This run uses the ASAP7 PDK with modified .lib files. The gates' delay, capacitance and power values were changed, so the results differ from those of the original ASAP7. The other PDK files (.lef, .gds, wire RC) are unchanged.

`config.mk`:
```
export PLATFORM = asap7
export DESIGN_NAME = noc_link_arbiter
export DESIGN_NICKNAME = d
export VERILOG_FILES = /design/src/rtl/link_arb_pkg.sv /design/src/rtl/rr_pick.sv /design/src/rtl/noc_link_arbiter.sv
export SDC_FILE = /design/constraint.sdc
export NUM_CORES = 1
export LEC_CHECK = 0
export ABC_AREA = 1
export ABC_CLOCK_PERIOD_IN_PS = 400
export BUFFER_PORTS_ARGS = -buffer_cell BUFx2_ASAP7_75t_R
export CAP_MARGIN = 0
export CORE_MARGIN = 1.5
export CORE_UTILIZATION = 47
export CORNER = TC
export DETAILED_ROUTE_END_ITERATION = 8
export GPL_ROUTABILITY_DRIVEN = 1
export HOLD_SLACK_MARGIN = 5.0
export PLACE_DENSITY_LB_ADDON = 0.15
export SLEW_MARGIN = 25
export SYNTH_ARGS = -nofsm -noshare
export SYNTH_HDL_FRONTEND = slang
export SYNTH_HIERARCHICAL = 1
export SYNTH_MINIMUM_KEEP_SIZE = 0
export SYNTH_SLANG_ARGS = --single-unit
export TC_NLDM_LIB_FILES = /design/modified/asap7sc7p5t_AO_RVT_TT_nldm_211120.lib /design/modified/asap7sc7p5t_INVBUF_RVT_TT_nldm_220122.lib /design/modified/asap7sc7p5t_OA_RVT_TT_nldm_211120.lib /design/modified/asap7sc7p5t_SIMPLE_RVT_TT_nldm_211120.lib /design/modified/asap7sc7p5t_SEQ_RVT_TT_nldm_220123.lib
```
`constraint.sdc`:
```
# times in ps, capacitances in fF
create_clock -name clk -period 400 [get_ports clk]
set_input_delay 120 -clock clk [delete_from_list [all_inputs] [get_ports clk]]
set_output_delay 120 -clock clk [all_outputs]
set_load 2 [all_outputs]
```
`src/rtl/link_arb_pkg.sv`:
```
// Shared types and helpers for the NoC link arbiter and any other
// round-robin scheduler on the NoC side.
package link_arb_pkg;

    // Burst beat counter width; MAX_BURST is capped at 255 to fit it.
    localparam int BEAT_CNT_W   = 8;

    // rr_next works on a fixed-width request vector so it can be shared
    // by every instance; callers zero-extend their request/last values.
    localparam int RR_MAX_PORTS = 16;
    localparam int RR_IDX_W     = 4;

    typedef enum logic [0:0] {
        IDLE  = 1'b0,
        GRANT = 1'b1
    } arb_state_t;

    // First requesting port strictly after 'last', wrapping modulo nports.
    // Returns 'last' when nothing requests; callers qualify with |req.
    function automatic logic [RR_IDX_W-1:0] rr_next(
        input logic [RR_MAX_PORTS-1:0] req,
        input logic [RR_IDX_W-1:0]     last,
        input int                      nports
    );
        logic [RR_IDX_W-1:0] pick;
        logic                found;
        int                  idx;
        pick  = last;
        found = 1'b0;
        for (int k = 1; k <= RR_MAX_PORTS; k++) begin
            idx = (int'(last) + k) % nports;
            if (k <= nports && !found && req[idx[RR_IDX_W-1:0]]) begin
                pick  = idx[RR_IDX_W-1:0];
                found = 1'b1;
            end
        end
        return pick;
    endfunction

endpackage

```
`src/rtl/rr_pick.sv`:
```
// Combinational round-robin picker: rotates the request vector against the
// previous winner and priority-encodes the first requester after it.
module rr_pick
    import link_arb_pkg::*;
#(
    parameter  int NUM_PORTS = 4,
    localparam int PORT_W    = $clog2(NUM_PORTS)
) (
    input  logic [NUM_PORTS-1:0] req,
    input  logic [PORT_W-1:0]    last,
    output logic                 vld,
    output logic [PORT_W-1:0]    idx
);

    // Winner index is only meaningful when some port requests.
    always_comb begin
        vld = |req;
        idx = PORT_W'(rr_next(RR_MAX_PORTS'(req), RR_IDX_W'(last), NUM_PORTS));
    end

endmodule

```
`src/rtl/noc_link_arbiter.sv`:
```
// Round-robin, burst-locked arbiter sharing one NoC link between
// NUM_PORTS streams. One registered output slot with valid/ready.
// Optional macro ARB_STALL_CNT_EN adds stall/starvation counters.
module noc_link_arbiter
    import link_arb_pkg::*;
#(
    parameter  int NUM_PORTS  = 4,
    parameter  int DATA_WIDTH = 32,
    parameter  int MAX_BURST  = 16,
    localparam int PORT_W     = $clog2(NUM_PORTS)
) (
    input  logic                            clk,
    input  logic                            reset_n,
    input  logic [NUM_PORTS*DATA_WIDTH-1:0] d_a,
    input  logic [NUM_PORTS-1:0]            vld_a,
    output logic [NUM_PORTS-1:0]            rdy_a,
    output logic [DATA_WIDTH-1:0]           d_b,
    output logic [PORT_W-1:0]               port_b,
    output logic                            vld_b,
    input  logic                            rdy_b,
    input  logic                            arb_en,
    output logic                            busy
`ifdef ARB_STALL_CNT_EN
    ,
    output logic [31:0]                     stall_cnt,
    output logic [31:0]                     starve_cnt
`endif
);

    localparam logic [BEAT_CNT_W-1:0] LAST_BEAT = BEAT_CNT_W'(MAX_BURST - 1);

    arb_state_t              state;
    logic [PORT_W-1:0]       last_grant;   // doubles as the current grantee
    logic [BEAT_CNT_W-1:0]   beat_cnt;
    logic                    slot_free;
    logic                    in_xfer;
    logic                    out_xfer;
    logic                    last_beat;
    logic                    pick_vld;
    logic [PORT_W-1:0]       pick_idx;
    logic [DATA_WIDTH-1:0]   grant_data;

    rr_pick #(
        .NUM_PORTS (NUM_PORTS)
    ) u_pick (
        .req  (vld_a),
        .last (last_grant),
        .vld  (pick_vld),
        .idx  (pick_idx)
    );

    assign slot_free  = !vld_b || rdy_b;
    assign out_xfer   = vld_b && rdy_b;
    assign in_xfer    = |(vld_a & rdy_a);
    assign last_beat  = (beat_cnt == LAST_BEAT);
    assign grant_data = d_a[int'(last_grant)*DATA_WIDTH +: DATA_WIDTH];
    assign busy       = (state == GRANT) || vld_b;

    // Ready goes only to the grantee and only when the slot can take a beat;
    // it never looks at vld_a, so no valid->ready loop exists.
    always_comb begin
        rdy_a = '0;
        if (reset_n && state == GRANT && slot_free)
            rdy_a[last_grant] = 1'b1;
    end

    // Output slot: load on input transfer, otherwise drain on output transfer.
    always_ff @(posedge clk) begin
        if (!reset_n) begin
            vld_b  <= 1'b0;
            d_b    <= '0;
            port_b <= '0;
        end else if (in_xfer) begin
            vld_b  <= 1'b1;
            d_b    <= grant_data;
            port_b <= last_grant;
        end else if (out_xfer) begin
            vld_b  <= 1'b0;
        end
    end

    // Grant FSM: one IDLE cycle per arbitration, burst ends at the beat
    // limit or as soon as the grantee has nothing to offer.
    always_ff @(posedge clk) begin
        if (!reset_n) begin
            state      <= IDLE;
            last_grant <= PORT_W'(NUM_PORTS - 1);
            beat_cnt   <= '0;
        end else begin
            case (state)
                IDLE: begin
                    if (arb_en && pick_vld) begin
                        last_grant <= pick_idx;
                        beat_cnt   <= '0;
                        state      <= GRANT;
                    end
                end
                GRANT: begin
                    if (in_xfer) begin
                        if (last_beat) begin
                            beat_cnt <= '0;
                            state    <= IDLE;
                        end else begin
                            beat_cnt <= beat_cnt + 1'b1;
                        end
                    end else if (slot_free && !vld_a[last_grant]) begin
                        state <= IDLE;
                    end
                end
                default: state <= IDLE;
            endcase
        end
    end

`ifdef ARB_STALL_CNT_EN
    logic [NUM_PORTS-1:0] grant_oh;
    logic                 starve;

    always_comb begin
        grant_oh             = '0;
        grant_oh[last_grant] = 1'b1;
    end

    assign starve = (state == GRANT) && |(vld_a & ~grant_oh);

    // Saturating event counters, frozen while arbitration is disabled.
    always_ff @(posedge clk) begin
        if (!reset_n) begin
            stall_cnt  <= '0;
            starve_cnt <= '0;
        end else if (arb_en) begin
            if (vld_b && !rdy_b && stall_cnt != '1)
                stall_cnt <= stall_cnt + 1'b1;
            if (starve && starve_cnt != '1)
                starve_cnt <= starve_cnt + 1'b1;
        end
    end
`endif

    // Structural invariants.
    a_rdy_onehot: assert property (@(posedge clk) $onehot0(rdy_a));
    a_beat_bound: assert property (@(posedge clk) disable iff (!reset_n)
                                   beat_cnt <= LAST_BEAT);
    a_slot_hold:  assert property (@(posedge clk) disable iff (!reset_n)
                                   vld_b && !rdy_b |=> $stable(d_b) && $stable(port_b));

endmodule

```
`asap7_excerpts/config.mk`:
```
# Some lines of asap7/config.mk
# A value set with ?= is a default, which the design's own settings replace.
export DONT_USE_CELLS          = *x1p*_ASAP7* *xp*_ASAP7*
export DONT_USE_CELLS          += SDF* ICG*
export MIN_ROUTING_LAYER       ?= M2
export MIN_CLK_ROUTING_LAYER   ?= M4
export MAX_ROUTING_LAYER       ?= M7
```
`asap7_excerpts/tech.lef`:
```
# Some lines of asap7/lef/asap7_tech_1x_201209.lef
LAYER M1
  TYPE ROUTING ;
  DIRECTION VERTICAL ;
  PITCH 0.036 ;
  WIDTH 0.018 ;
END M1
LAYER M2
  TYPE ROUTING ;
  DIRECTION HORIZONTAL ;
  WIDTH 0.018 ;
  PITCH 0.045 0.036 ;
END M2
LAYER M3
  TYPE ROUTING ;
  DIRECTION VERTICAL ;
  PITCH 0.036 ;
  WIDTH 0.018 ;
END M3
LAYER M4
  TYPE ROUTING ;
  DIRECTION HORIZONTAL ;
  PITCH 0.048 ;
  WIDTH 0.024 ;
END M4
LAYER M5
  TYPE ROUTING ;
  DIRECTION VERTICAL ;
  PITCH 0.048 ;
  WIDTH 0.024 ;
END M5
LAYER M6
  TYPE ROUTING ;
  DIRECTION HORIZONTAL ;
  PITCH 0.064 ;
  WIDTH 0.032 ;
END M6
LAYER M7
  TYPE ROUTING ;
  DIRECTION VERTICAL ;
  PITCH 0.064 ;
  WIDTH 0.032 ;
  TYPE ROUTING ;
  DIRECTION VERTICAL ;
END M7
# Some lines of asap7/lef/asap7sc7p5t_28_R_1x_220121a.lef
SITE asap7sc7p5t
  CLASS CORE ;
  SIZE 0.054 BY 0.270 ;
END asap7sc7p5t
```
`asap7_excerpts/setRC.tcl`:
```
# Some lines of asap7/setRC.tcl
# kohm/um and fF/um, for estimates until the routed wires are extracted.
set_layer_rc -layer M2 -resistance 4.62311E-02 -capacitance 1.84542E-01
set_layer_rc -layer M3 -resistance 3.63251E-02 -capacitance 1.53955E-01
set_layer_rc -layer M4 -resistance 2.03083E-02 -capacitance 1.89434E-01
set_layer_rc -layer M5 -resistance 1.93005E-02 -capacitance 1.71593E-01
set_layer_rc -layer M6 -resistance 1.18619E-02 -capacitance 1.76146E-01
set_layer_rc -layer M7 -resistance 1.25311E-02 -capacitance 1.47030E-01
set_wire_rc -signal -resistance 3.23151E-02 -capacitance 1.73323E-01
set_wire_rc -clock -resistance 5.13971E-02 -capacitance 1.44549E-01
```
`asap7_excerpts/modified/cells.lib`:
```
/* modified .lib (not the original values) */
/* An excerpt, not the whole library; the values are the modified ones that the flow read. It holds,
   for a selection of cell families, the type with the most total area after synthesis (run 1). It
   also covers part of the worst setup path after layout (run 1). Some of that path's arcs have
   their delay table, with only the index points near the path's slews and loads. Further tables are
   examples, with their first few index points only. All files have the units and conditions of the
   first. Everything else is left out. */
/* /design/modified/asap7sc7p5t_AO_RVT_TT_nldm_211120.lib (modified) */
library (asap7sc7p5t_AO_RVT_TT_nldm_211120) {
  delay_model : table_lookup;
  capacitive_load_unit (1,ff);
  leakage_power_unit : "1pW";
  time_unit : "1ps";
  voltage_unit : "1V";
  input_threshold_pct_fall : 50;
  input_threshold_pct_rise : 50;
  nom_voltage : 0.7;
  output_threshold_pct_fall : 50;
  output_threshold_pct_rise : 50;
  slew_lower_threshold_pct_fall : 10;
  slew_lower_threshold_pct_rise : 10;
  slew_upper_threshold_pct_fall : 90;
  slew_upper_threshold_pct_rise : 90;
  lu_table_template (delay_template_7x7_x1) {
    variable_1 : input_net_transition;
    variable_2 : total_output_net_capacitance;
  }
  cell (AO21x1_ASAP7_75t_R) {
    area : 0.08748;
    leakage_power () {
      value : 90.9998;
    }
    pin (Y) {
      direction : output;
      function : "(A1 * A2) + (B)";
      max_capacitance : 46.08;
      timing () {
        related_pin : "A1";
        timing_sense : positive_unate;
        timing_type : combinational;
        cell_rise (delay_template_7x7_x1) {
          index_1 ("5, 10");
          index_2 ("0.72, 1.44, 2.88");
          values ( \
            "31.8059, 38.0485, 49.3921", \
            "33.9193, 40.1589, 51.4921" \
          );
        }
      }
    }
    pin (A1) {
      direction : input;
      capacitance : 0.489302;
    }
    pin (A2) {
      direction : input;
      capacitance : 0.501618;
    }
    pin (B) {
      direction : input;
      capacitance : 0.502249;
    }
  }
}
/* /design/modified/asap7sc7p5t_INVBUF_RVT_TT_nldm_220122.lib (modified) */
library (asap7sc7p5t_INVBUF_RVT_TT_nldm_211120) {
  lu_table_template (delay_template_7x7_x1) {
    variable_1 : input_net_transition;
    variable_2 : total_output_net_capacitance;
  }
  power_lut_template (power_template_7x7_x1) {
    variable_1 : input_transition_time;
    variable_2 : total_output_net_capacitance;
  }
  cell (BUFx2_ASAP7_75t_R) {
    area : 0.0729;
    leakage_power () {
      value : 115.962;
    }
    pin (Y) {
      direction : output;
      function : "A";
      max_capacitance : 92.16;
    }
    pin (A) {
      direction : input;
      capacitance : 0.609078;
    }
  }
  cell (BUFx3_ASAP7_75t_R) {
    area : 0.08748;
    pin (Y) {
      direction : output;
      function : "A";
      max_capacitance : 92.16;
      timing () {
        related_pin : "A";
        timing_sense : positive_unate;
        timing_type : combinational;
        cell_rise (delay_template_7x7_x1) {
          index_1 ("10, 20");
          index_2 ("1.44, 2.88");
          values ( \
            "22.4115, 25.5491", \
            "26.7231, 29.8295" \
          );
        }
      }
    }
    pin (A) {
      direction : input;
      capacitance : 0.717733;
    }
  }
  cell (INVx1_ASAP7_75t_R) {
    area : 0.04374;
    leakage_power () {
      value : 38.8807;
    }
    pin (Y) {
      direction : output;
      function : "!A";
      max_capacitance : 46.08;
      internal_power () {
        related_pin : "A";
        rise_power (power_template_7x7_x1) {
          index_1 ("5, 10, 20");
          index_2 ("0.72, 1.44");
          values ( \
            "0.170206, 0.17466", \
            "0.162732, 0.166933", \
            "0.160111, 0.162767" \
          );
        }
      }
    }
    pin (A) {
      direction : input;
      capacitance : 0.638526;
    }
  }
  cell (INVx2_ASAP7_75t_R) {
    area : 0.05832;
    pin (Y) {
      direction : output;
      function : "!A";
      max_capacitance : 92.16;
      timing () {
        related_pin : "A";
        timing_sense : negative_unate;
        timing_type : combinational;
        cell_rise (delay_template_7x7_x1) {
          index_1 ("20, 40, 80");
          index_2 ("2.88, 5.76, 11.52");
          values ( \
            "15.5602, 21.8195, 33.7185", \
            "21.0877, 29.2018, 41.5802", \
            "28.6047, 40.0053, 56.5625" \
          );
        }
      }
    }
    pin (A) {
      direction : input;
      capacitance : 1.22859;
    }
  }
}
/* /design/modified/asap7sc7p5t_OA_RVT_TT_nldm_211120.lib (modified) */
library (asap7sc7p5t_OA_RVT_TT_nldm_211120) {
  lu_table_template (delay_template_7x7_x1) {
    variable_1 : input_net_transition;
    variable_2 : total_output_net_capacitance;
  }
  cell (OA22x2_ASAP7_75t_R) {
    area : 0.1458;
    leakage_power () {
      value : 211.825;
    }
    pin (Y) {
      direction : output;
      function : "(A1 * B1) + (A1 * B2) + (A2 * B1) + (A2 * B2)";
      max_capacitance : 92.16;
      timing () {
        related_pin : "A1";
        timing_sense : positive_unate;
        timing_type : combinational;
        cell_rise (delay_template_7x7_x1) {
          index_1 ("5, 10, 20");
          index_2 ("1.44, 2.88");
          values ( \
            "22.5168, 26.2989", \
            "24.0459, 27.8157", \
            "27.495, 31.2551" \
          );
        }
      }
    }
    pin (A1) {
      direction : input;
      capacitance : 0.541763;
    }
    pin (A2) {
      direction : input;
      capacitance : 0.580004;
    }
    pin (B1) {
      direction : input;
      capacitance : 0.49515;
    }
    pin (B2) {
      direction : input;
      capacitance : 0.549112;
    }
  }
}
/* /design/modified/asap7sc7p5t_SIMPLE_RVT_TT_nldm_211120.lib (modified) */
library (asap7sc7p5t_SIMPLE_RVT_TT_nldm_211120) {
  lu_table_template (delay_template_7x7_x1) {
    variable_1 : input_net_transition;
    variable_2 : total_output_net_capacitance;
  }
  power_lut_template (power_template_7x7_x1) {
    variable_1 : input_transition_time;
    variable_2 : total_output_net_capacitance;
  }
  cell (AND3x1_ASAP7_75t_R) {
    area : 0.08748;
    leakage_power () {
      value : 81.6156;
    }
    pin (Y) {
      direction : output;
      function : "(A * B * C)";
      max_capacitance : 46.08;
      timing () {
        related_pin : "C";
        timing_sense : positive_unate;
        timing_type : combinational;
        cell_rise (delay_template_7x7_x1) {
          index_1 ("20, 40, 80");
          index_2 ("0.72, 1.44");
          values ( \
            "28.8997, 33.0428", \
            "32.1208, 36.3656", \
            "37.0542, 41.388" \
          );
        }
      }
    }
    pin (A) {
      direction : input;
      capacitance : 0.695911;
    }
    pin (B) {
      direction : input;
      capacitance : 0.652558;
    }
    pin (C) {
      direction : input;
      capacitance : 0.651702;
    }
  }
  cell (NAND2x1_ASAP7_75t_R) {
    area : 0.08748;
    leakage_power () {
      value : 63.8648;
    }
    pin (Y) {
      direction : output;
      function : "(!A) + (!B)";
      max_capacitance : 46.08;
      internal_power () {
        related_pin : "B";
        rise_power (power_template_7x7_x1) {
          index_1 ("5, 10, 20");
          index_2 ("0.72, 1.44");
          values ( \
            "0.20359, 0.211688", \
            "0.19558, 0.201926", \
            "0.187657, 0.192485" \
          );
        }
      }
    }
    pin (A) {
      direction : input;
      capacitance : 0.792146;
    }
    pin (B) {
      direction : input;
      capacitance : 0.792265;
    }
  }
  cell (NAND2x2_ASAP7_75t_R) {
    area : 0.1458;
    pin (Y) {
      direction : output;
      function : "(!A) + (!B)";
      max_capacitance : 92.16;
      timing () {
        related_pin : "A";
        timing_sense : negative_unate;
        timing_type : combinational;
        cell_fall (delay_template_7x7_x1) {
          index_1 ("20, 40, 80");
          index_2 ("1.44, 2.88, 5.76");
          values ( \
            "11.6816, 14.4681, 19.4554", \
            "14.5081, 17.9621, 23.8254", \
            "17.8274, 22.5328, 30.0342" \
          );
        }
      }
    }
    pin (A) {
      direction : input;
      capacitance : 1.53764;
    }
    pin (B) {
      direction : input;
      capacitance : 1.63162;
    }
  }
  cell (NOR2x1_ASAP7_75t_R) {
    area : 0.08748;
    leakage_power () {
      value : 58.2646;
    }
    pin (Y) {
      direction : output;
      function : "(!A * !B)";
      max_capacitance : 46.08;
    }
    pin (A) {
      direction : input;
      capacitance : 1.05143;
    }
    pin (B) {
      direction : input;
      capacitance : 1.06804;
    }
  }
  cell (NOR2x2_ASAP7_75t_R) {
    area : 0.1458;
    pin (Y) {
      direction : output;
      function : "(!A * !B)";
      max_capacitance : 92.16;
      timing () {
        related_pin : "B";
        timing_sense : negative_unate;
        timing_type : combinational;
        cell_rise (delay_template_7x7_x1) {
          index_1 ("10, 20, 40");
          index_2 ("1.44, 2.88, 5.76");
          values ( \
            "11.7702, 15.3193, 22.193", \
            "14.7896, 19.0519, 25.9274", \
            "18.829, 24.3899, 33.2593" \
          );
        }
      }
    }
    pin (A) {
      direction : input;
      capacitance : 2.02733;
    }
    pin (B) {
      direction : input;
      capacitance : 2.15337;
    }
  }
  cell (OR4x1_ASAP7_75t_R) {
    area : 0.10206;
    leakage_power () {
      value : 48.8548;
    }
    pin (Y) {
      direction : output;
      function : "(A) + (B) + (C) + (D)";
      max_capacitance : 46.08;
      timing () {
        related_pin : "A";
        timing_sense : positive_unate;
        timing_type : combinational;
        cell_rise (delay_template_7x7_x1) {
          index_1 ("5, 10, 20");
          index_2 ("0.72, 1.44, 2.88");
          values ( \
            "22.1343, 27.162, 36.7117", \
            "24.9139, 29.9179, 39.4764", \
            "29.6943, 34.7013, 44.2723" \
          );
        }
      }
    }
    pin (A) {
      direction : input;
      capacitance : 0.488864;
    }
    pin (B) {
      direction : input;
      capacitance : 0.452521;
    }
    pin (C) {
      direction : input;
      capacitance : 0.449177;
    }
    pin (D) {
      direction : input;
      capacitance : 0.46513;
    }
  }
}
/* /design/modified/asap7sc7p5t_SEQ_RVT_TT_nldm_220123.lib (modified) */
library (asap7sc7p5t_SEQ_RVT_TT_nldm_220123) {
  lu_table_template (delay_template_7x7) {
    variable_1 : input_net_transition;
    variable_2 : total_output_net_capacitance;
  }
  power_lut_template (passive_power_template_7x1) {
    variable_1 : input_transition_time;
  }
  cell (DFFHQNx1_ASAP7_75t_R) {
    area : 0.2916;
    leakage_power () {
      value : 144.734;
    }
    pin (QN) {
      direction : output;
      function : "IQN";
      max_capacitance : 46.08;
      timing () {
        related_pin : "CLK";
        timing_sense : non_unate;
        timing_type : rising_edge;
        cell_fall (delay_template_7x7) {
          index_1 ("20, 40");
          index_2 ("1.44, 2.88");
          values ( \
            "74.5568, 85.6988", \
            "82.1003, 93.24" \
          );
        }
      }
    }
    pin (CLK) {
      direction : input;
      capacitance : 0.398778;
      internal_power () {
        when : "(!D * !QN)";
        fall_power (passive_power_template_7x1) {
          index_1 ("5, 10, 20");
          values ( \
            "0.723035, 0.71871, 0.711278" \
          );
        }
      }
    }
    pin (D) {
      direction : input;
      capacitance : 0.46941;
    }
    ff (IQN,IQNN) {
      clocked_on : "CLK";
      next_state : "!D";
    }
  }
}
```
Results with the modified .lib:
# After elaboration in Yosys (flattened, before gate mapping)
# Index checks and enable logic that the tools add are counted.
# totals
reg_bits	46
latch_bits	0
mem_bits_rw	0
rom_bits	0
output_inout_bits	40
word_cells	84
memories	0
# classes
n_addsub	5
n_mul	0
n_div	0
magnitude_cmp	6
n_eq_ne	3
n_shift	1
n_mux	31
n_bitwise	6
reduce_logical	26
# ops
cell	count
$shiftx 128x8->32	1
$mux 8	3
$lt 4x5->1 const B	4
$pmux 8 s2	1
$mux 1	15
$bmux 1 s3	4
$logic_and 1x1->1	9
$add 8x1->8 const B	1
$eq 8x4->1 const B	1
$mux 2	4
$reduce_or 2->1	4
$reduce_or 4->1	2
$logic_not 1->1	5
$add 2x1->2 const B	2
$add 2x2->2 const B	2
$and 1x1->1 const A	4
$and 4x4->4	1
$mux 4	1
$reduce_bool 4->1	1
$lt 2x3->1 const B	1
$reduce_and 3->1	1
$bmux 1 s2	1
$demux 1 s2	1
$ge 2x1->1 const B	1
7 further kinds	8

# Logic depth before layout (Yosys ltp)
# Gate-level depths: netlist (run 1).
# logic_depth
word_depth	16
depth_mapped	14

# Hierarchy
# Netlist (run 1), hierarchy kept.
# by_module_without_submodules
module	instances	cells_per_inst	area_per_inst_um2	seq_area_each_um2
noc_link_arbiter	1	579	56.527	13.414
rr_pick	1	48	5.307	0.000

# Worst setup path after synthesis (run 1)
# No wires, ideal clock.
# synth_path
path_type	register to register
from	reg last_grant[0]
to	reg last_grant[0]
setup_time_ps	24.4
arrival_ps	404.2
required_time_ps	375.6
slack_ps	-28.5
stages_incl_launch_ff	14
path_buffers	3
period_less_slack_ps	428.5
path_cell_list	DFFHQNx1 > INVx1 > BUFx3 > BUFx3 > BUFx12f > NAND2x1 > NAND2x2 > NAND2x2 > NAND2x2 > NOR2x2 > NAND2x1 > NAND2x1 > NAND2x2 > OA22x2
# synth_lines
item	line	rtl
start, declared	noc_link_arbiter.sv:33	logic [PORT_W-1:0] last_grant;
start signal, assigned	noc_link_arbiter.sv:87	last_grant <= PORT_W'(NUM_PORTS - 1);
start signal, assigned	noc_link_arbiter.sv:93	last_grant <= pick_idx;
$add 2x1->2	link_arb_pkg.sv:31	idx = (int'(last) + k) % nports;
$reduce_or 2->1 (no line)	-	
$and 1x1->1 (no line)	-	
$bmux 1 s3	link_arb_pkg.sv:32	if (k <= nports && !found && req[idx[RR_IDX_W-1:0]]) begin
$mux 1 (not written as such)	link_arb_pkg.sv:32	
$mux 1	link_arb_pkg.sv:32	
$logic_not 1->1	link_arb_pkg.sv:32	
$logic_and 1x1->1	link_arb_pkg.sv:32	
$mux 1	link_arb_pkg.sv:32	
$logic_not 1->1	link_arb_pkg.sv:32	
$logic_and 1x1->1	link_arb_pkg.sv:32	
$mux 1	link_arb_pkg.sv:32	
$logic_not 1->1	link_arb_pkg.sv:32	
$logic_and 1x1->1	link_arb_pkg.sv:32	
$mux 2 (*)	link_arb_pkg.sv:32	
via pick_idx[0]	noc_link_arbiter.sv:40	logic [PORT_W-1:0] pick_idx;
# Mark *: on every way through the listed nets, which the timed path passes. The rest lies on a longest branch. The select of a mux whose other input is x is not followed.
# A chain may end at the register's enable or synchronous reset.

# Worst setup path in the final report (run 1)
# layout_path
from	reg state
to	out rdy_a[3]
# layout_via
elab_chain_len	3
# layout_lines
item	line	rtl
start, declared	noc_link_arbiter.sv:32	arb_state_t state;
start signal, assigned	noc_link_arbiter.sv:86	state <= IDLE;
start signal, assigned	noc_link_arbiter.sv:95	state <= GRANT;
start signal, assigned	noc_link_arbiter.sv:102	state <= IDLE;
$logic_and 1x1->1 (2 in a row)	noc_link_arbiter.sv:63	if (reset_n && state == GRANT && slot_free)
$mux 4	noc_link_arbiter.sv:63	
end, declared	noc_link_arbiter.sv:16	output logic [NUM_PORTS-1:0] rdy_a,
# No other way between the ends.

# Cells and area after synthesis (run 1), for the excerpt's cell types
# synth_cell_usage
cell	count	total_area_um2
NAND2x1	213	18.633
DFFHQNx1	46	13.414
INVx1	166	7.261
OA22x2	34	4.957
AO21x1	35	3.062
BUFx2	19	1.385
NAND2x2	8	1.166
BUFx3	10	0.875
NOR2x1	9	0.787
AND3x1	7	0.612
NOR2x2	2	0.292
OR4x1	1	0.102
INVx2	1	0.058
types not in the excerpt (10)	76	9.229
total	627	61.834

# Worst setup path after layout (run 1), arc by arc
# Loads are pin plus wire capacitance. Wire resistance can move a delay away from a plain table lookup.
# layout_path_start
path_type	register to output
launch_clock_arrival_ps	77.2
# layout_arcs
cell	arc	edges	wire_delay_in_ps	in_slew_ps	fanout	load_cap_fF	arc_delay_ps	out_arrival_ps
DFFHQNx1	CLK->QN	rise->fall	0.0	30.9	2	2.13	84.0	161.1
INVx2	A->Y	fall->rise	0.1	40.7	2	3.23	22.0	183.3
NAND2x2	A->Y	rise->fall	0.6	26.1	2	3.57	16.5	200.4
NOR2x2	B->Y	fall->rise	0.7	20.8	5	3.65	21.0	222.1
AND3x1	C->Y	rise->rise	0.3	29.7	1	0.94	31.7	254.1
BUFx3	A->Y	rise->rise	0.1	17.4	1	2.28	27.3	281.5
# layout_path_end
arrival_ps	281.7
required_time_ps	280.0
slack_ps	-1.7

Results with the modified .lib:
==> results of run 1 <==
## cell type report
cell class | count | area (µm²)
multi-input combinational | 381 | 38.14
tap | 84 | 2.449
inverter | 169 | 7.684
fill | 782 | 51.04
sequential | 46 | 13.43
timing repair buffer | 207 | 16.42
clock buffer | 7 | 0.6561
## kinds of logic after synthesis
group	after synthesis	synth area share (%)
simple gates	257	39.00
flops	46	21.69
compound gates	124	22.68
buf+inv	200	16.62
## flip-flops by register name (all words and copies together) (netlist names)
| register | count |
|---|---|
| d_b | 32 |
| beat_cnt | 8 |
| port_b | 2 |
| state | 1 |
| last_grant | 2 |
| vld_b | 1 |
## synth_stat cells, drive strengths merged
cell type	instances
OA21	32
INV	169
NAND3	11
DFFHQN	46
AND4	1
OR4	1
AND3	7
NAND2	221
OAI21	21
NOR2	11
NOR3	3
AND2	2
AO21	35
OA22	34
OAI22	2
BUF	31
## per-layer routing
layer | vias to the layer above | part of all wire [%] | global-route usage (%)
M6 | 0 | 0 | 0
M2 | 2571 | 39 | 19.91
M1 | 2230 | - | -
M5 | 0 | 5.7 | 3.216
M4 | 78 | 12 | 3.549
M3 | 306 | 44 | 17.14
M7 | - | 0 | 0
## timing repair
action	4_1_cts	5_1_grt
pin swaps	5	0
setup buffers	9	2
setup endpoints to repair	15	5
resized for setup	11	2
gates cloned	1	0
## metrics by stage
stage / instance area [µm²] / hold slack (ps) / setup slack (ps) / util (%)
6_report: 78.78 / 68.97 / -1.749 / 60.68
5_1_grt: 78.78 / 66.20 / -15.66 / 60.68
4_1_cts: 78.46 / 66.97 / -3.031 / 60.43
3_5_place_dp: 76.78 / 82.61 / -15.66 / 59.14
3_3_place_gp: 76.49 / 82.93 / -1.327 / 58.92
2_1_floorplan: 62.04 / 80.39 / 3.946 / -
## final timing paths
| check | from | to | slack, ps | depth (start not counted) |
|---|---|---|---|---|
| setup reg to reg | last_grant[0]$_SDFFE_PN1P_ | last_grant[0]$_SDFFE_PN1P_ | 13 | 12 |
| hold / removal | rdy_b | state$_SDFF_PN0_ | 69 | 4 |
| hold reg to reg | port_b[0]$_SDFFE_PN0P_ | port_b[0]$_SDFFE_PN0P_ | 83 | 2 |
| setup / recovery | state$_SDFF_PN0_ | rdy_a[3] | -2 | 5 |
## cells in the final DEF, fill, tap and decap left out, drive strengths merged, types with 3 or more instances in the layout
cell type and count:
OA22 34, DFFHQN 46, NAND2 221, INV 169
AO21 35, OA21 32, OAI21 21, NAND3 11
NOR2 11, AND3 7, NOR3 3, BUF 214
## power by group
group / leakage [µW] / internal, µW / total [µW] / switching, µW
combinational: 0.0499 / 251 / 479 / 228
clock: 0.000623 / 43.4 / 81.4 / 38.0
sequential: 0.00642 / 199 / 209 / 9.37
## worst register-to-register path, stage delays in order (launching register included)
cell and delay, ps:
DFFHQNx2 100, INVx4 20, BUFx4f 37, BUFx12f 35, NAND2x1 19, NAND2x2 27
NAND2x2 19, NAND2x2 28, NOR2x2 20, NAND2x1 18, NAND2x1 15, NAND2x2 12
OA22x2 24
==> impl_metrics.yaml, run 1 <==
die:
  coreArea_um2: 129.8
  die_h_um: 14.47
  die_w_um: 14.47
  ioPinCount: 176
  dieArea_um2: 209.4
  initial_utilization_pct: 47.63
  core.rowCount: 42
power_and_ir_drop:
  p_per_area_nw_per_um2: 9756
  max-vdd-ir-drop_mv: 2.761
  total_power_uw: 768.6
  p_leak_uw: 0.05690
setup_path:
  critical_path_class: "reg -> out"
  slowest_stage: "DFFHQNx1"
  crit_family: "flip-flops"
  path_buf_inv: 2
  cp-end-kind: "output port"
  worst_ep_required_time_ps: 280
  crit_chain: "INVx2 -> NAND2x2 -> NOR2x2 -> AND3x1 -> BUFx3"
  cp.arrival_ps: 282
  start_kind: "register"
  max_stage_delay_ps: 84
  path_max_fanout: 5
detailed_routing:
  drc: 0
  wl_per_cell_um: 1.733
  m3_length_um: 676
  wl_m2_um: 604
  ant_nets: 0
  vias: 5185
  drtIter0Drc: 120
  vias_per_cell: 5.800
  routed-wl-m4_um: 179
  routed_wl_um: 1549
  first_pass_iters: 4
synthesis:
  synth_area_per_cell_um2: 0.09862
  synthCells: 627
  syn_area_um2: 61.83
  syn_nets: 763
  synthTopCellsByArea: "NAND2x1 (30%), DFFHQNx1 (22%), INVx1 (12%), OA22x2 (8.0%), OA21x2 (5.3%)"
  synth_top_area_share_pct: 30.13
  ys_warn_count: 33
  synth_cell_type_count: 23
  synth_area_leader_cell: "NAND2x1"
  synth-seq-cells: 46
  yosysSeqAreaShare_pct: 21.69
sta:
  fin_skew_ps: 4.816
  finalSetupViolCount: 3
  worstMarginPinSlew_ps: 117.0
  timing.fmax_mhz: 2489
  finalSetupTns_ps: -4.238
  hold_viol: 0
  worst_slack_ps: -1.749
  fin_crit_ps: 401.7
  timing.final.crit_share_pct: 100.4
  slew_violations: 0
  slew_headroom_pct: 63.45
  rsz0062_at_grt: "yes"
finish:
  fin_cells: 894
  n_antenna_cell: 0
  syn2layout_area_growth_pct: 27.40
  drive_above_1_share_pct: 36.79
  final_nets: 946
place:
  port_buffers: 175
  dp_hpwl_um: 1246
  place.gp.congestion: 0.5584
  dpl.cell_count: 876
status:
  violations: "negative setup slack"
  outcome: "complete, but fails checks"
global_route:
  grt_first_pass_wirelength_um: 2451
  grt_max_degree: 43
  grt_util_all_layers_pct: 8.965
  grt_overflow: 0
  grt_pass1_vias: 5145
cts:
  clk_path_buf_depth: 2
  cts_tree: "built"
  root_buffer: "BUFx4"
  numCtsBuffers: 5
  h-tree-depth: 2
  clk_pin_slew_ps: 31
  cts_num_sinks: 46
  insertion_delay_ps: 77
  hold_buffers: 0
run:
  drv_cap: 0
min_path:
  hp-class: "in -> reg"
No activity file was read; power rests on OpenSTA's default activity.
==> run 2: changes to the inputs <==
--- a/config.mk
+++ b/config.mk
@@ -13,4 +13,5 @@
 export CORE_UTILIZATION = 47
 export CORNER = TC
+export CTS_CLUSTER_DIAMETER = 10
 export DETAILED_ROUTE_END_ITERATION = 8
 export GPL_ROUTABILITY_DRIVEN = 1
==> constraint.sdc (replaced) <==
# times in ps, capacitances in fF
create_clock -name clk -period 400 [get_ports clk]
set_input_delay 0 -clock clk [delete_from_list [all_inputs] [get_ports clk]]
set_output_delay 0 -clock clk [all_outputs]
set_load 2 [all_outputs]
Results with the modified .lib:
==> run 2 against run 1 <==
- the run now ends clean
- worst setup slack better by 15 ps
- fmax up 3.9%
- sequential power about the same
- clock skew fell by 0.63 ps
- sequential share of layout area decreased by 2.3 points
- critical path depth up 4
- first-iteration DRC count fell by 40%
- worst hold slack got worse by 63 ps
- via count rose by 19%
- power is 14% higher
- final area is 16% higher
==> impl_metrics.yaml, run 2 (synthesis gave the netlist of run 1 again) <==
detailed_routing:
  ant_nets: 0
  vias_per_cell: 5.761
  drtIter0Drc: 72
  drc: 0
  first_pass_iters: 4
  vias: 6159
  wl_per_cell_um: 1.689
  routed_wl_um: 1806
power_and_ir_drop:
  p_leak_uw: 0.06693
  total_power_uw: 879.9
  p_per_area_nw_per_um2: 9655
  max-vdd-ir-drop_mv: 2.850
min_path:
  holdCritStartpoint: "d_a[43]"
  holdPathStages: 5
  holdPathEnd: "d_b[11]$_SDFFE_PN0P_"
  hp-class: "in -> reg"
finish:
  largest_reg_flops: 32
  drive_above_1_share_pct: 48.02
  final_cell_mix: "BUFx2 (364), NAND2x1 (213), INVx1 (164)"
  fin_cells: 1069
  fin_util_pct: 70.20
  n_antenna_cell: 0
  layout_commonest_cell: "BUFx2"
  top_regs: "d_b (32), beat_cnt (8)"
  finalInstanceArea_um2: 91.14
  largest-register: "d_b"
  final_nets: 1120
  syn2layout_area_growth_pct: 47.39
cts:
  h-tree-depth: 2
  cts_tree: "built"
  insertion_delay_ps: 77
  clk_path_buf_depth: 2
  cts_num_sinks: 46
  numCtsBuffers: 5
  root_buffer: "BUFx4"
  clk_pin_slew_ps: 32
setup_path:
  cp.arrival_ps: 450
  critical_path_class: "reg -> reg"
  r2r-end: "d_b[18]$_SDFFE_PN0P_"
  r2r-start: "last_grant[1]$_SDFFE_PN1P_"
  max_stage_delay_ps: 84
  r2r_setup_slack_ps: 13
  path_max_fanout: 25
  cp-end-kind: "register"
  start_kind: "register"
  crit_chain: "INVx2 -> BUFx4f -> NAND2x1 -> BUFx3 -> OA22x2 -> BUFx2 -> NAND2x1 -> BUFx2 -> OA21x2"
  crit_family: "buffers and inverters"
  path_buf_inv: 5
  worstRegToRegCells: 9
  slowest_stage: "DFFHQNx1"
  worst_ep_required_time_ps: 464
die:
  core.rowCount: 42
  dieArea_um2: 209.4
  die_w_um: 14.47
  die_h_um: 14.47
  ioPinCount: 176
  initial_utilization_pct: 47.63
  coreArea_um2: 129.8
status:
  outcome: "finished clean"
place:
  port_buffers: 175
  dpl.cell_count: 872
  dpl_cell_area_um2: 76.37
  place.gp.congestion: 0.5626
  dp_hpwl_um: 1255
sta:
  finalSetupViolCount: 0
  slew_headroom_pct: 42.53
  fin_skew_ps: 4.184
  rsz0062_at_grt: "yes"
  fin_crit_ps: 386.7
  timing.final.crit_share_pct: 96.67
  hold_viol: 0
  timing.fmax_mhz: 2586
  slew_violations: 0
  worstMarginPinSlew_ps: 183.9
global_route:
  grt_pass1_vias: 6023
  grt_max_degree: 43
  grt_first_pass_wirelength_um: 2815
  grt_util_all_layers_pct: 10.21
  grt_overflow: 0
run:
  drv_cap: 0
==> run 2: cell types whose count changed in the layout (fill, tap and decap cells not counted), sizes merged <==
cell	delta
BUF	+175
==> run 2: worst max-delay path by stage <==
stage / from / end / depth (start not counted)
2_1_floorplan: last_grant[0]$_SDFFE_PN1P_ / last_grant[0]$_SDFFE_PN1P_ / 14
3_3_place_gp: last_grant[0]$_SDFFE_PN1P_ / d_b[11]$_SDFFE_PN0P_ / 6
3_5_place_dp: last_grant[0]$_SDFFE_PN1P_ / d_b[1]$_SDFFE_PN0P_ / 9
4_1_cts: last_grant[0]$_SDFFE_PN1P_ / d_b[31]$_SDFFE_PN0P_ / 9
5_1_grt: last_grant[0]$_SDFFE_PN1P_ / d_b[29]$_SDFFE_PN0P_ / 9
6_report: last_grant[1]$_SDFFE_PN1P_ / d_b[18]$_SDFFE_PN0P_ / 9
==> run 2: layout make-up <==
class                           instances  area, µm²
Clock buffer                            8     0.8602
Fill cell                             682      38.68
Inverter                              169      7.655
Multi-Input combinational cell        381      38.14
Sequential cell                        46      13.43
Tap cell                               84      2.449
Timing Repair Buffer                  381      28.61
==> run 2: layer usage <==
metal,share of wire (%),vias to the layer above,wire length (µm),track usage (%)
M3,47,388,857,21.60
M5,5.6,0,102,3.761
M4,10,88,184,3.362
M6,0,0,0,0
M2,37,3104,661,20.78
M7,0,-,0,0
M1,-,2579,-,-
==> run 2: timing repair <==
item	4_1_cts	5_1_grt
hold buffers	178	11
setup buffers	0	0
setup endpoints to repair	0	22
hold endpoints to repair	37	8
gates resized for setup	0	5
==> run 2: power breakdown <==
| part | internal [µW] | total (µW) | switching [µW] |
|---|---|---|---|
| sequential | 199 | 208 | 9.04 |
| combinational | 323 | 570 | 247 |
| clock | 61.7 | 102 | 40.5 |
==> run 2: worst register-to-register path, stage delays in order (launching register included) <==
cell      delay (ps)
DFFHQNx1          84
INVx2             35
BUFx4f            57
NAND2x1           23
BUFx3             48
OA22x2            42
BUFx2             25
NAND2x1           13
BUFx2             26
OA21x2            20
==> run 2: metrics by stage <==
step / setup TNS [ps] / setup WS (ps) / hold WS (ps)
6_report: 0 / 13.31 / 5.791
5_1_grt: -1.323 / -0.6066 / 5.103
4_1_cts: 0 / 6.126 / -5.555
3_5_place_dp: 0 / 6.768 / 37.89
3_3_place_gp: 0 / 2.170 / 37.08
2_1_floorplan: 0 / 3.946 / 10.28
==> run 3: changes to the inputs <==
--- a/config.mk
+++ b/config.mk
@@ -10,5 +10,4 @@
 export BUFFER_PORTS_ARGS = -buffer_cell BUFx2_ASAP7_75t_R
 export CAP_MARGIN = 0
-export CORE_MARGIN = 1.5
 export CORE_UTILIZATION = 47
 export CORNER = TC
==> constraint.sdc (replaced) <==
# times in ps, capacitances in fF
create_clock -name clk -period 400 [get_ports clk]
set_input_delay 40 -clock clk [delete_from_list [all_inputs] [get_ports clk]]
set_output_delay 40 -clock clk [all_outputs]
set_load 2 [all_outputs]
Results with the modified .lib:
==> run 3 against run 2 <==
- critical path depth did not move
- die area fell by 13%
- worst hold slack improved by 3.2 ps
- first-iteration DRC count rose by 15%
- count of clock-buffer cells in the layout fell by 2
- clock skew fell by 0.22 ps
- sequential power barely moved
- clock power fell by 13%
- non-clock buffer count fell by 188
- utilization fell by 11 points
- via count fell by 14%
- sequential cell count did not move
- critical endpoint is now d_b[16]$_SDFFE_PN0P_
==> impl_metrics.yaml, run 3 (synthesis gave the netlist of run 1 again) <==
power_and_ir_drop:
  switchingPower_uw: 271.9
  p_clk_share_pct: 12.0
  power.share.switching_pct: 36.54
  p_int_uw: 472.1
  total_power_uw: 744.1
  power_frac_comb_pct: 60.0
  max-vdd-ir-drop_mv: 3.078
  seqPwrFrac_pct: 28.0
  p_per_area_nw_per_um2: 9653
  p_leak_uw: 0.05406
cts:
  h-tree-depth: 2
  cts_tree: "built"
  insertion_delay_ps: 77
  cts_setup_buffers: 0
  cts_num_sinks: 46
  numCtsBuffers: 5
  root_buffer: "BUFx4"
  clk_path_buf_depth: 2
  clk_pin_slew_ps: 32
global_route:
  grt_overflow: 0
  grt_pass1_vias: 5290
  grt_util_all_layers_pct: 9.659
  grt_max_degree: 49
  grt_first_pass_wirelength_um: 2280
min_path:
  holdCritStartpoint: "rdy_b"
  holdPathEnd: "state$_SDFF_PN0_"
  holdPathStages: 5
  hp-class: "in -> reg"
finish:
  final_nets: 932
  drive_above_1_share_pct: 35.76
  final_cell_mix: "NAND2x1 (213), BUFx2 (177), INVx1 (164)"
  layout_commonest_cell: "NAND2x1"
  largest_reg_flops: 32
  largest-register: "d_b"
  syn2layout_area_growth_pct: 24.66
  top_regs: "d_b (32), beat_cnt (8)"
  n_antenna_cell: 0
die:
  initial_utilization_pct: 47.86
  die_w_um: 13.47
  die_h_um: 13.47
  dieArea_um2: 181.4
  core.rowCount: 42
  ioPinCount: 176
  coreArea_um2: 129.2
setup_path:
  r2r-start: "last_grant[0]$_SDFFE_PN1P_"
  r2r-end: "d_b[16]$_SDFFE_PN0P_"
  cp-end-kind: "register"
  path_max_fanout: 19
  r2r_setup_slack_ps: 15
  critical_path_class: "reg -> reg"
  worst_ep_required_time_ps: 464
  cp.arrival_ps: 448
  worstRegToRegCells: 9
  start_kind: "register"
sta:
  rsz0062_at_grt: "no"
  finalSetupTns_ps: 0
  fin_crit_ps: 384.8
  finalSetupViolCount: 0
  worstMarginPinSlew_ps: 152.8
  slew_headroom_pct: 52.24
  timing.fmax_mhz: 2599
  hold_viol: 0
  timing.final.crit_share_pct: 96.20
  slew_violations: 0
  fin_skew_ps: 3.968
place:
  place.gp.congestion: 0.5588
  dp_hpwl_um: 1168
  port_buffers: 175
run:
  drv_cap: 0
status:
  outcome: "finished clean"
detailed_routing:
  vias_per_cell: 6.033
  routed_wl_um: 1466
  drtIter0Drc: 83
  first_pass_iters: 3
  ant_nets: 0
  wl_per_cell_um: 1.664
  drc: 0
  vias: 5315
==> run 3: cell count changes in the layout (fill, tap and decap cells not counted), sizes merged <==
cell | before | now
INV | 169 | 171
BUF | 389 | 199
==> run 3: metal layers <==
layer	routed length, µm	track usage [%]	vias to the layer above
M2	523	20.56	2649
M4	148	2.650	116
M7	0	0	-
M5	122	4.709	0
M1	-	-	2203
M3	672	19.27	347
M6	0	0	0
==> run 3: critical path, cell delays in order (launching register included) <==
cell	delay [ps]
DFFHQNx2	105
INVx2	37
NAND3x1	18
NAND2x1	22
OAI21x1	40
BUFx3	67
NAND2x1	25
NAND2x1	13
INVx1	13
OA21x2	22
==> run 3: final cells by class <==
cell class                 instances  area [µm²]
fill                             773       52.12
multi-input combinational        381       38.14
timing repair buffer             193       14.67
sequential                        46       13.43
inverter                         169       7.640
tap                               84       2.449
clock buffer                       6      0.6269
clock inverter                     2      0.1312
==> run 3: how the worst max path moves through the flow <==
stage | from | end | depth (start not counted)
final | last_grant[0]$_SDFFE_PN1P_ | d_b[16]$_SDFFE_PN0P_ | 9
after global routing | last_grant[0]$_SDFFE_PN1P_ | d_b[16]$_SDFFE_PN0P_ | 9
after CTS | last_grant[0]$_SDFFE_PN1P_ | d_b[18]$_SDFFE_PN0P_ | 9
after detailed placement | last_grant[0]$_SDFFE_PN1P_ | d_b[21]$_SDFFE_PN0P_ | 9
after global placement | state$_SDFF_PN0_ | d_b[20]$_SDFFE_PN0P_ | 9
after floorplan | last_grant[0]$_SDFFE_PN1P_ | last_grant[0]$_SDFFE_PN1P_ | 14
==> run 3: what timing repair did <==
| item | in CTS | in global routing |
|---|---|---|
| endpoints found under the hold margin | 5 | 0 |
| hold buffers | 2 | 0 |
| gates resized for setup | 0 | 2 |
| setup endpoints to repair | 0 | 15 |
==> run 3: through the flow <==
| stage | hold WS (ps) | worst slack, ps | instances | instance area [µm²] | util [%] |
|---|---|---|---|---|---|
| finish | 8.980 | 15.18 | 881 | 77.08 | 59.66 |
| global route | 6.781 | 1.241 | 881 | 77.08 | 59.66 |
| CTS | 7.018 | 15.70 | 880 | 76.92 | 59.54 |
| detailed placement | 76.39 | 16.77 | 870 | 76.02 | 58.84 |
| global placement | 76.39 | 21.47 | 868 | 75.73 | 58.61 |
| floorplan | 50.28 | 3.946 | 627 | 62.04 | - |
==> run 3: power groups by stage <==
stage,registers [µW],clock network [µW],logic [µW]
floorplan,216,0,368
global placement,216,0,431
detailed placement,217,0,446
CTS,209,90.4,448
global route,209,95.1,468
finish,209,89.1,446
